**config.mk**
```make
export PLATFORM = asap7
export DESIGN_NAME = sr_latch_driver
export DESIGN_NICKNAME = d
export VERILOG_FILES = /design/src/rtl/sr_latch_driver.sv
export SDC_FILE = /design/constraint.sdc
export NUM_CORES = 1
export LEC_CHECK = 0
export ABC_CLOCK_PERIOD_IN_PS = 140
export BUFFER_PORTS_ARGS = -buffer_cell BUFx2_ASAP7_75t_R
export CORE_UTILIZATION = 40
export CORNER = BC
export DETAILED_ROUTE_END_ITERATION = 16
export PLACE_DENSITY = 0.64
export SYNTH_ARGS = -nofsm -noshare
export SYNTH_HDL_FRONTEND = slang
export SYNTH_SLANG_ARGS = --single-unit
export TNS_END_PERCENT = 1
```
**constraint.sdc**
```tcl
# times in ps, capacitances in fF
create_clock -name clk -period 140 [get_ports clk]
set_input_delay 28 -clock clk [delete_from_list [all_inputs] [get_ports clk]]
set_output_delay 28 -clock clk [all_outputs]
set_load 1 [all_outputs]
```
**src/rtl/sr_latch_driver.sv**
```systemverilog
// ---------------------------------------------------------------------------
// sr_latch_driver
//
// Writer side of an external cross-coupled NOR set/reset latch. Single-cycle
// set/clear requests from clocked logic become clean, mutually exclusive s/r
// pulses. Each pulse is exactly PW cycles wide and is followed by GUARD
// dead-time cycles. The block also tracks the latch value that the most recent
// completed pulse should have left behind (exp_q).
//
// Parameters
//   PW       s/r pulse width in clock cycles (>= 1)
//   GUARD    dead-time cycles after each pulse, s = r = 0 (>= 1)
//
// Ports
//   clk       in   rising-edge clock
//   rst_n     in   asynchronous active-low reset; forces a clear pulse
//   set_req   in   request a set pulse (sampled only while ready = 1)
//   clr_req   in   request a clear pulse (sampled only while ready = 1)
//   s         out  latch set drive (registered)
//   r         out  latch reset drive (registered)
//   ready     out  high when a request can be accepted
//   exp_q     out  expected latch q after the last completed pulse
//   conflict  out  one-cycle flag: set_req and clr_req together while ready
//   q_fb      in   latch q feedback (readback builds only)
//   qb_fb     in   latch qb feedback (readback builds only)
//   fault     out  sticky readback mismatch flag
//
// Build option
//   SR_DRV_READBACK_EN  when defined, q_fb/qb_fb are synchronised and compared
//                       against exp_q while idle; a mismatch sets the sticky
//                       fault flag. When undefined, the feedback ports are
//                       ignored and fault is tied low.
//
// state  | meaning
// -------+----------------------------------------------------------------
// IDLE   | waiting for a request, ready = 1, s = r = 0
// SET    | s = 1 for PW cycles
// CLR    | r = 1 for PW cycles (also the reset state)
// GUARD  | dead time, s = r = 0 for GUARD cycles
// ---------------------------------------------------------------------------
module sr_latch_driver #(
    parameter int PW    = 4,
    parameter int GUARD = 2
) (
    input  logic clk,
    input  logic rst_n,
    input  logic set_req,
    input  logic clr_req,
    output logic s,
    output logic r,
    output logic ready,
    output logic exp_q,
    output logic conflict,
    input  logic q_fb,
    input  logic qb_fb,
    output logic fault
);

    localparam int MAX_CNT = (PW > GUARD) ? PW : GUARD;
    localparam int CW      = $clog2(MAX_CNT + 1);

    localparam logic [CW-1:0] PW_C    = CW'(PW);
    localparam logic [CW-1:0] GUARD_C = CW'(GUARD);
    localparam logic [CW-1:0] ONE_C   = CW'(1);

    typedef enum logic [1:0] {
        ST_IDLE  = 2'd0,
        ST_SET   = 2'd1,
        ST_CLR   = 2'd2,
        ST_GUARD = 2'd3
    } state_t;

    state_t          state;
    logic [CW-1:0]   cnt;

    // The counter holds the number of edges already spent in the current
    // state; every entry loads 1 and the state ends on the edge where it
    // equals the programmed length. Reset clears it to 0 instead, so the
    // reset-initiated clear pulse keeps r high for PW full cycles after the
    // first edge with rst_n released (one edge longer than a normal pulse).
    always_ff @(posedge clk or negedge rst_n) begin
        if (!rst_n) begin
            state    <= ST_CLR;
            cnt      <= '0;
            s        <= 1'b0;
            r        <= 1'b1;
            ready    <= 1'b0;
            exp_q    <= 1'b0;
            conflict <= 1'b0;
        end else begin
            conflict <= 1'b0;
            case (state)
                ST_IDLE: begin
                    if (set_req && !clr_req) begin
                        state <= ST_SET;
                        cnt   <= ONE_C;
                        s     <= 1'b1;
                        ready <= 1'b0;
                    end else if (clr_req && !set_req) begin
                        state <= ST_CLR;
                        cnt   <= ONE_C;
                        r     <= 1'b1;
                        ready <= 1'b0;
                    end else if (set_req && clr_req) begin
                        conflict <= 1'b1;
                    end
                end

                ST_SET: begin
                    if (cnt == PW_C) begin
                        state <= ST_GUARD;
                        cnt   <= ONE_C;
                        s     <= 1'b0;
                        exp_q <= 1'b1;
                    end else begin
                        cnt <= cnt + ONE_C;
                    end
                end

                ST_CLR: begin
                    if (cnt == PW_C) begin
                        state <= ST_GUARD;
                        cnt   <= ONE_C;
                        r     <= 1'b0;
                        exp_q <= 1'b0;
                    end else begin
                        cnt <= cnt + ONE_C;
                    end
                end

                ST_GUARD: begin
                    if (cnt == GUARD_C) begin
                        state <= ST_IDLE;
                        cnt   <= '0;
                        ready <= 1'b1;
                    end else begin
                        cnt <= cnt + ONE_C;
                    end
                end

                default: begin
                    // Unreachable with a 2-bit enum; recover through dead time
                    // with both drives released.
                    state <= ST_GUARD;
                    cnt   <= ONE_C;
                    s     <= 1'b0;
                    r     <= 1'b0;
                    ready <= 1'b0;
                end
            endcase
        end
    end

`ifdef SR_DRV_READBACK_EN
    // Feedback comes straight from an asynchronous latch, so both rails get
    // a two-flop synchroniser before being compared. Reset values match the
    // cleared latch (q = 0, qb = 1) that reset itself produces.
    logic [1:0] q_sync;
    logic [1:0] qb_sync;

    always_ff @(posedge clk or negedge rst_n) begin
        if (!rst_n) begin
            q_sync  <= 2'b00;
            qb_sync <= 2'b11;
            fault   <= 1'b0;
        end else begin
            q_sync  <= {q_sync[0], q_fb};
            qb_sync <= {qb_sync[0], qb_fb};
            // Only judged while idle: during a pulse or its dead time the
            // latch legitimately differs from exp_q.
            if ((state == ST_IDLE) &&
                ({q_sync[1], qb_sync[1]} != {exp_q, ~exp_q})) begin
                fault <= 1'b1;
            end
        end
    end
`else
    logic unused_fb;
    assign unused_fb = q_fb ^ qb_fb;
    assign fault     = 1'b0;
`endif

endmodule

```
==> impl_metrics.csv, run 1 <==
group,metric,value,unit
worst_setup_path,crit_fanout,5,
clock_tree,path_clk_slew,14,ps
drt,detailed_router_iteration_count_before_antenna_repair,1,
synth,synth.avg_cell_area,0.1453,um2
global_route,grt_start_max_net_pins,11,
clock_tree,cts.sinks,10,
timing,whs,10.30,ps
floorplan,floorplan.die_area,44.98,um2
synth,main_combinational_cell_family_by_area_after_synthesis,"compound AO/OA/AOI/OAI gates",
placement,io_buffer_count,8,
placement,hpwl,114.8,um
worst_setup_path,cp.buffers_inverters,1,
power,power_density,53580,nW/um2
timing,timing_hold_violations_final,0,
placement,dpl_worst_slack,0.7767,ps
worst_setup_path,max_stage_delay,54,ps
floorplan,chipWidth,6.707,um
synth,syn-instance-count,61,
global_route,grt_pass1_vias,600,
synth,synth_seq_area_share,42.76,%
clock_tree,htree_num_levels,1,
worst_setup_path,worst-endpoint-required,165,ps
drt,detail_route.drc_violations,0,
timing,unrepaired_setup_endpoints_after_global_routing,"yes",
drt,route.final.wire_length,149,um
power,vdd.ir_drop.worst,11.87,mV
drt,wire_per_inst,1.192,um
drt,drc_marker_count_from_the_first_detailed_route_iteration,0,
clock_tree,cts_tree,"done",
worst_setup_path,worstSetupPathType,"reg2reg",
finish,n_fill_cell,119,
power,p_total,639.9,uW
timing,setup_viol,0,
timing,min_period_over_period,99.04,%
synth,synth.lib_cells_used.distinct,24,
floorplan,boundaryPins,12,
finish,layout-drive-gt1-share,45.05,%
synth,async_reset_ff_share,100.0,%
clock_tree,clk_path_buf_depth,2,
synth,postSynthRegisterBits,10,
run,drv_cap,0,
floorplan,die_h,6.707,um
floorplan,floorplan.core_area,21.32,um2
worst_setup_path,arrival,163,ps
floorplan,initial_core_util,41.59,%
worst_setup_path,timing.critical_path.max_delay_family,"flip-flops",
finish,syn_to_final_growth,34.70,%
global_route,grt_util_all_layers,4.477,%
clock_tree,root_buffer_cell,"BUFx2_ASAP7_75t_R",
synth,synth_ff_type,"DFFASRHQNx1_ASAP7_75t_R",
timing,timing.max_slew.rel_slack,86.70,%
timing,tightestPinTransition,42.55,ps
synth,synthesis.area,8.865,um2
synth,synth_simple_gate_area_share,14.97,%
power,leakagePower,5.611,nW
timing,final_critical_path_setup_slack,1.349,ps
drt,drt.antenna.violating_nets,0,
placement,gp_congestion,0.4850,
clock_tree,cts_inserted_buffers,3,
global_route,first_pass_grt_wire_length,239,um
synth,synth_fa_ha_area_share,0,%
worst_setup_path,crit_path_start_kind,"flop",
floorplan,row_count,17,
worst_setup_path,sort_of_element_at_the_end_of_the_critical_path,"flop",
outcome,outcome,"finished clean",
finish,layout.nets,99,
worst_setup_path,crit_path_cell_trace,"INVx1, OR4x1, OA211x2",
finish,insertedDiodeCount,0,
clock_tree,clkLatencyLatePin,29,ps
global_route,globalRoute.totalOverflow,0,
hold_path,min_path_type,"in2async",
drt,post_drt_via_cell_ratio,5.080,
synth,synthXorXnorAreaFrac,3.618,%
synth,synth_compound_gate_area_share,28.95,%
timing,final_max_slew_viol_count,0,
drt,detailroute.via_count,635,
timing,layout_min_cycle_time,138.7,ps
timing,fin_worst_skew,2.068,ps
timing,fmaxAchievable,7.212,GHz
worst_setup_path,crit_path_top_delay_cell,"DFFASRHQNx1_ASAP7_75t_R",
synth,yosys_warnings,1,
==> cell type report <==
| class | instances | area, um2 | share of cell area, % |
|---|---|---|---|
| Inverter | 11 | 0.4811 | 4.029 |
| Tie cell | 11 | 0.4811 | 4.029 |
| Sequential cell | 10 | 3.791 | 31.75 |
| Multi-Input combinational cell | 35 | 4.272 | 35.78 |
| Timing Repair Buffer | 21 | 1.706 | 14.29 |
| Clock buffer | 3 | 0.2187 | 1.832 |
| Tap cell | 34 | 0.9914 | 8.303 |
==> metrics by stage <==
| stage | TNS (ps) | instance area (um2) | instances | util (%) |
|---|---|---|---|---|
| global placement | 0 | 11.33 | 118 | 53.15 |
| detailed placement | 0 | 11.33 | 118 | 53.15 |
| finish | 0 | 11.94 | 125 | 56.02 |
| CTS | -2.069 | 11.94 | 125 | 56.02 |
| floorplan | 0 | 9.258 | 70 | - |
| global route | -1.026 | 11.94 | 125 | 56.02 |
==> what timing repair did <==
item,in CTS,in global routing
resized for setup,1,0
pin swaps,4,3
hold endpoints to repair,3,0
endpoints found under the setup margin,2,3
hold buffers,1,0
setup buffers,3,0
==> cells by family after synthesis <==
group | after synthesis
AOI/OAI and AO/OA | 18
and+or+nand+nor | 15
buffers and inverters | 14
DFF | 10
xor gates and xnor gates | 2
other | 2
==> layer usage <==
| metal | track usage [%] | vias to the layer above | routed length (um) |
|---|---|---|---|
| M7 | 0 | - | 0 |
| M6 | 0 | 0 | 0 |
| M5 | 2.189 | 0 | 6 |
| M4 | 1.846 | 12 | 10 |
| M3 | 8.856 | 23 | 70 |
| M2 | 9.139 | 347 | 61 |
| M1 | - | 253 | - |
==> flip-flops by register name (all words and copies together) (netlist names) <==
register,flops
r,1
cnt,3
s,1
conflict,1
state,2
exp_q,1
ready,1
==> path summary, 6_finish.rpt <==
check	from	end	slack, ps	cells after the start
setup / recovery	cnt[0]$_DFFE_PN0P_	state[0]$_DFFE_PN0P_	1	3
hold / removal	rst_n	state[0]$_DFFE_PN0P_	10	2
setup reg to reg	cnt[0]$_DFFE_PN0P_	state[0]$_DFFE_PN0P_	1	3
hold reg to reg	s$_DFFE_PN0P_	s$_DFFE_PN0P_	45	1
max in group asynchronous	rst_n	r$_DFFE_PN1P_	106	2
min in group clk	set_req	conflict$_DFF_PN0_	14	2
==> Yosys cell counts (all sizes together), types with 2 or more instances <==
| library cell | count | share of area, % |
|---|---|---|
| OA211 | 3 | 3.9 |
| BUF | 3 | 3.3 |
| OR2 | 2 | 2.0 |
| OA22 | 2 | 3.3 |
| AND3 | 3 | 3.0 |
| AND2 | 3 | 3.0 |
| OA31 | 3 | 7.4 |
| NAND2 | 4 | 3.9 |
| AO21 | 3 | 3.0 |
| DFFASRHQN | 10 | 43 |
| AOI22 | 2 | 3.3 |
| INV | 11 | 5.4 |
| OAI21 | 2 | 2.6 |
==> layout by cell type (no fill, tap or decap) <==
cell                     instances
AO31x2_ASAP7_75t_R               1
BUFx3_ASAP7_75t_R               12
AND2x4_ASAP7_75t_R               1
AO221x1_ASAP7_75t_R              1
OA31x2_ASAP7_75t_R               3
INVx1_ASAP7_75t_R               11
OR3x1_ASAP7_75t_R                1
OAI21x1_ASAP7_75t_R              2
OA22x2_ASAP7_75t_R               2
NAND2x1_ASAP7_75t_R              4
AOI22x1_ASAP7_75t_R              2
OA21x2_ASAP7_75t_R               1
XNOR2x2_ASAP7_75t_R              1
DFFASRHQNx1_ASAP7_75t_R         10
BUFx2_ASAP7_75t_R               12
OA211x2_ASAP7_75t_R              3
OR4x1_ASAP7_75t_R                1
TIEHIx1_ASAP7_75t_R             10
NOR2x1_ASAP7_75t_R               1
TIELOx1_ASAP7_75t_R              1
AND3x1_ASAP7_75t_R               3
AND2x2_ASAP7_75t_R               2
XOR2x2_ASAP7_75t_R               1
OR2x2_ASAP7_75t_R                2
AO21x1_ASAP7_75t_R               3
==> report_power, final <==
| group | switching, mW | internal [mW] |
|---|---|---|
| Clock | 0.0346 | 0.0289 |
| Combinational | 0.165 | 0.213 |
| Sequential | 0.0405 | 0.157 |
Note: power is estimated with default switching activity, not from simulation.
==> run 2: changes to the inputs <==
- CORE_UTILIZATION: 40 -> 33
- PLACE_DENSITY: 0.64 -> 0.55
==> impl_metrics.csv, run 2 (synthesis results as in run 1) <==
group,metric,value,unit
outcome,outcome,"complete, but fails checks",
outcome,violations,"negative setup slack",
drt,detail_route.drc_violations,0,
worst_setup_path,crit_fanout,5,
timing,timing_hold_violations_final,0,
power,relative_contribution_of_combinational_cells_to_total_power,58.9,%
timing,final_critical_path_setup_slack,-0.5903,ps
drt,wire_per_inst,1.165,um
global_route,globalRoute.totalOverflow,0,
finish,final_cell_count_no_fill,127,
run,drv_cap,0,
power,power_density,53500,nW/um2
global_route,grt_util_all_layers,4.173,%
finish,n_fill_cell,160,
drt,drc_marker_count_from_the_first_detailed_route_iteration,5,
finish,syn_to_final_growth,34.70,%
placement,place_inst,123,
timing,fin_setup_tns,-0.5903,ps
worst_setup_path,worst-endpoint-required,164,ps
floorplan,chipWidth,7.182,um
worst_setup_path,worstSetupPathType,"reg2reg",
floorplan,floorplan.die_area,51.58,um2
power,vdd.ir_drop.worst,17.24,mV
timing,whs,10.46,ps
global_route,first_pass_grt_wire_length,265,um
timing,fin_worst_skew,1.418,ps
timing,tightestPinTransition,42.06,ps
timing,setup_viol,1,
placement,gp_congestion,0.4579,
clock_tree,cts.sinks,10,
clock_tree,clk_path_buf_depth,2,
hold_path,min_path_type,"in2async",
floorplan,floorplan.core_area,24.93,um2
floorplan,initial_core_util,35.56,%
clock_tree,cts_tree,"done",
global_route,grt_start_max_net_pins,11,
power,pwr-share-clk,9.9,%
drt,top_layer_used,"M5",
timing,final_max_slew_viol_count,0,
clock_tree,htree_num_levels,1,
finish,most-common-layout-cells,"BUFx2_ASAP7_75t_R (12), BUFx3_ASAP7_75t_R (12), INVx1_ASAP7_75t_R (11)",
finish,top_regs,"cnt (3), state (2)",
drt,drt.antenna.violating_nets,0,
power,power_report.internal_total,403.5,uW
finish,insertedDiodeCount,0,
worst_setup_path,crit_path_start_kind,"flop",
timing,unrepaired_setup_endpoints_after_global_routing,"yes",
drt,dr_wl_m4,13,um
timing,layout_min_cycle_time,140.6,ps
placement,hpwl,121.3,um
clock_tree,clkLatencyLatePin,28,ps
power,p_sw_share,36.84,%
floorplan,row_count,18,
finish,largest_register_ffs,3,
global_route,grt_pass1_vias,648,
timing,timing.max_slew.rel_slack,86.86,%
placement,io_buffer_count,8,
drt,detailroute.via_count,637,
floorplan,die_h,7.182,um
timing,min_period_over_period,100.4,%
finish,regMostFlops,"cnt",
power,p_sw,235.4,uW
drt,route.final.wire_length,148,um
clock_tree,cts_inserted_buffers,3,
finish,layout-drive-gt1-share,45.05,%
finish,layout.nets,99,
power,leakagePower,5.530,nW
worst_setup_path,sort_of_element_at_the_end_of_the_critical_path,"flop",
drt,route.layer.m2.wl,62,um
finish,final_core_util,47.89,%
clock_tree,path_clk_slew,13,ps
clock_tree,root_buffer_cell,"BUFx2_ASAP7_75t_R",
drt,m3RoutedLength,67,um
drt,post_drt_via_cell_ratio,5.016,
power,power.share.sequential,31.3,%
floorplan,boundaryPins,12,
drt,detailed_router_iteration_count_before_antenna_repair,3,
timing,fmaxAchievable,7.113,GHz
worst_setup_path,arrival,165,ps
run 2: what timing repair did:
action | in CTS | in global routing
pin swaps | 0 | 0
setup buffers | 0 | 0
hold buffers | 1 | 0
endpoints found under the hold margin | 8 | 0
resized for setup | 0 | 0
endpoints found under the setup margin | 2 | 3
run 2: critical path: stages (launching register included):
cell and delay [ps]:
DFFASRHQNx1_ASAP7_75t_R 51, OR2x2_ASAP7_75t_R 22, OR4x1_ASAP7_75t_R 31, OA211x2_ASAP7_75t_R 32
run 2: layout make-up:
class	instances	area (um2)	area share, %
tap	36	1.050	8.791
timing repair buffer	21	1.706	14.29
clock buffer	3	0.2187	1.832
multi-input combinational	35	4.214	35.29
inverter	11	0.4811	4.029
tie	11	0.4811	4.029
sequential	10	3.791	31.75
run 2: per-stage QoR:
stage                     power (mW)  setup WS (ps)  cell area [um2]
after CTS                     0.6444         -1.702            11.94
after global routing          0.6677         -3.718            11.94
after global placement        0.5808          1.254            11.65
final                         0.6389        -0.5903            11.94
after floorplan               0.4624         0.9914            9.258
after detailed placement      0.5807         0.9158            11.65
run 2: power by group through the flow:
stage | Sequential [mW] | Combinational (mW) | Clock [mW]
after floorplan | 0.194 | 0.268 | 0
after global placement | 0.202 | 0.378 | 0
after detailed placement | 0.203 | 0.378 | 0
after CTS | 0.200 | 0.379 | 0.0649
after global routing | 0.203 | 0.394 | 0.0701
final | 0.200 | 0.376 | 0.0629
run 2: worst paths after layout:
path	start	end	cells after the start	slack, ps
hold / removal	rst_n	exp_q$_DFFE_PN0P_	2	10
setup reg to reg	state[0]$_DFFE_PN0P_	cnt[0]$_DFFE_PN0P_	3	-0.6
setup / recovery	state[0]$_DFFE_PN0P_	cnt[0]$_DFFE_PN0P_	3	-0.6
hold reg to reg	s$_DFFE_PN0P_	s$_DFFE_PN0P_	1	45
max in group asynchronous	rst_n	state[1]$_DFFE_PN1P_	2	107
min in group clk	set_req	conflict$_DFF_PN0_	2	14
run 2: routing by layer:
metal	global-route usage (%)	vias to the layer above
M1	-	253
M2	8.949	347
M3	7.683	27
M4	1.803	10
M5	2.178	0
M6	0	0
M7	0	-
==> run 3: changes to the inputs <==
- SKIP_LAST_GASP: not set -> 1
==> impl_metrics.csv, run 3 (synthesis results as in run 1) <==
group,metric,value,unit
placement,gp_congestion,0.4579,
drt,wire_per_inst,1.165,um
placement,dpl_worst_slack,0.9158,ps
drt,route.final.wire_length,148,um
timing,unrepaired_setup_endpoints_after_global_routing,"yes",
timing,final_max_slew_viol_count,0,
placement,hpwl,121.3,um
clock_tree,cts_tree,"done",
drt,route.layer.m2.wl,62,um
global_route,globalRoute.totalOverflow,0,
worst_setup_path,worst_setup_path_startpoint,"state[0]$_DFFE_PN0P_",
finish,most-common-layout-cells,"BUFx2_ASAP7_75t_R (12), BUFx3_ASAP7_75t_R (12), INVx1_ASAP7_75t_R (11)",
drt,detailroute.via_count,637,
timing,timing.max_slew.rel_slack,86.86,%
drt,m3RoutedLength,67,um
timing,whs,10.46,ps
clock_tree,cts_setup_buffers,0,
timing,layout_min_cycle_time,140.6,ps
timing,timing_hold_violations_final,0,
clock_tree,clk_path_buf_depth,2,
timing,fin_worst_skew,1.418,ps
power,pwr-share-clk,9.9,%
timing,tightestPinTransition,42.06,ps
finish,final_core_util,47.89,%
global_route,grt_pass1_vias,648,
floorplan,floorplan.die_area,51.58,um2
worst_setup_path,crit_path_start_kind,"flop",
power,p_sw_share,36.84,%
clock_tree,path_clk_slew,13,ps
timing,setup_viol,1,
finish,layout.nets,99,
power,relative_contribution_of_combinational_cells_to_total_power,58.9,%
power,leakagePower,5.530,nW
power,power.share.sequential,31.3,%
worst_setup_path,launch_instance_of_the_worst_register_to_register_path,"state[0]$_DFFE_PN0P_",
worst_setup_path,arrival,165,ps
clock_tree,root_buffer_cell,"BUFx2_ASAP7_75t_R",
worst_setup_path,worst-endpoint-required,164,ps
power,power_density,53500,nW/um2
clock_tree,htree_num_levels,1,
drt,post_drt_via_cell_ratio,5.016,
clock_tree,cts_repair_resize_count,0,
timing,fmaxAchievable,7.113,GHz
timing,fin_setup_tns,-0.5903,ps
timing,final_critical_path_setup_slack,-0.5903,ps
outcome,outcome,"complete, but fails checks",
clock_tree,clkLatencyLatePin,28,ps
power,p_sw,235.4,uW
worst_setup_path,worstSetupPathType,"reg2reg",
hold_path,min_path_type,"in2async",
floorplan,row_count,18,
power,power_report.internal_total,403.5,uW
global_route,grt_start_max_net_pins,11,
floorplan,floorplan.core_area,24.93,um2
finish,largest_register_ffs,3,
finish,n_fill_cell,160,
worst_setup_path,crit_fanout,5,
floorplan,die_h,7.182,um
floorplan,chipWidth,7.182,um
floorplan,boundaryPins,12,
power,p_total,638.9,uW
worst_setup_path,sort_of_element_at_the_end_of_the_critical_path,"flop",
drt,detail_route.drc_violations,0,
run,drv_cap,0,
drt,dr_wl_m4,13,um
placement,io_buffer_count,8,
finish,insertedDiodeCount,0,
timing,min_period_over_period,100.4,%
finish,regMostFlops,"cnt",
finish,top_regs,"cnt (3), state (2)",
finish,syn_to_final_growth,34.70,%
drt,detailed_router_iteration_count_before_antenna_repair,3,
floorplan,initial_core_util,35.56,%
drt,drc_marker_count_from_the_first_detailed_route_iteration,5,
global_route,first_pass_grt_wire_length,265,um
outcome,violations,"negative setup slack",
global_route,grt_util_all_layers,4.173,%
drt,drt.antenna.violating_nets,0,
power,vdd.ir_drop.worst,17.24,mV
clock_tree,cts_inserted_buffers,3,
clock_tree,cts.sinks,10,
finish,layout-drive-gt1-share,45.05,%
-- run 3: path summary, 6_finish.rpt --
check | end | slack [ps] | cells past startpoint
max | cnt[0]$_DFFE_PN0P_ | -0.6 | 3
min | exp_q$_DFFE_PN0P_ | 10 | 2
max reg2reg | cnt[0]$_DFFE_PN0P_ | -0.6 | 3
min reg2reg | s$_DFFE_PN0P_ | 45 | 1
max in group asynchronous | state[1]$_DFFE_PN1P_ | 107 | 2
min in group clk | conflict$_DFF_PN0_ | 14 | 2
-- run 3: layout make-up --
| cell class | count | area, um2 | area share, % |
|---|---|---|---|
| clock buffer | 3 | 0.2187 | 1.832 |
| timing repair buffer | 21 | 1.706 | 14.29 |
| tie | 11 | 0.4811 | 4.029 |
| sequential | 10 | 3.791 | 31.75 |
| inverter | 11 | 0.4811 | 4.029 |
| tap | 36 | 1.050 | 8.791 |
| multi-input combinational | 35 | 4.214 | 35.29 |
-- run 3: metal layers --
layer  vias up  track usage [%]  share of wire (%)
M1         253                -                  -
M2         347            8.949                 42
M3          27            7.683                 45
M4          10            1.803                8.8
M5           0            2.178                3.4
M6           0                0                  0
M7           -                0                  0
-- run 3: through the flow --
step | area [um2] | std cells
detailed placement | 11.65 | 123
finish | 11.94 | 127
global placement | 11.65 | 123
global route | 11.94 | 127
CTS | 11.94 | 127
floorplan | 9.258 | 70
-- run 3: repair_timing --
action                     CTS  global route
hold buffers                 1             0
setup endpoints to repair    2             3
gates cloned                 0             0
hold endpoints to repair     8             0
-- run 3: power by group through the flow --
stage / clock network (mW) / registers [mW] / logic, mW
global placement: 0 / 0.202 / 0.378
detailed placement: 0 / 0.203 / 0.378
finish: 0.0629 / 0.200 / 0.376
floorplan: 0 / 0.194 / 0.268
CTS: 0.0649 / 0.200 / 0.379
global route: 0.0701 / 0.203 / 0.394
-- run 3: worst max-delay path, cell delays in order, from the launching register on --
cell and delay (ps):
DFFASRHQNx1_ASAP7_75t_R 51, OR2x2_ASAP7_75t_R 22, OR4x1_ASAP7_75t_R 31, OA211x2_ASAP7_75t_R 32
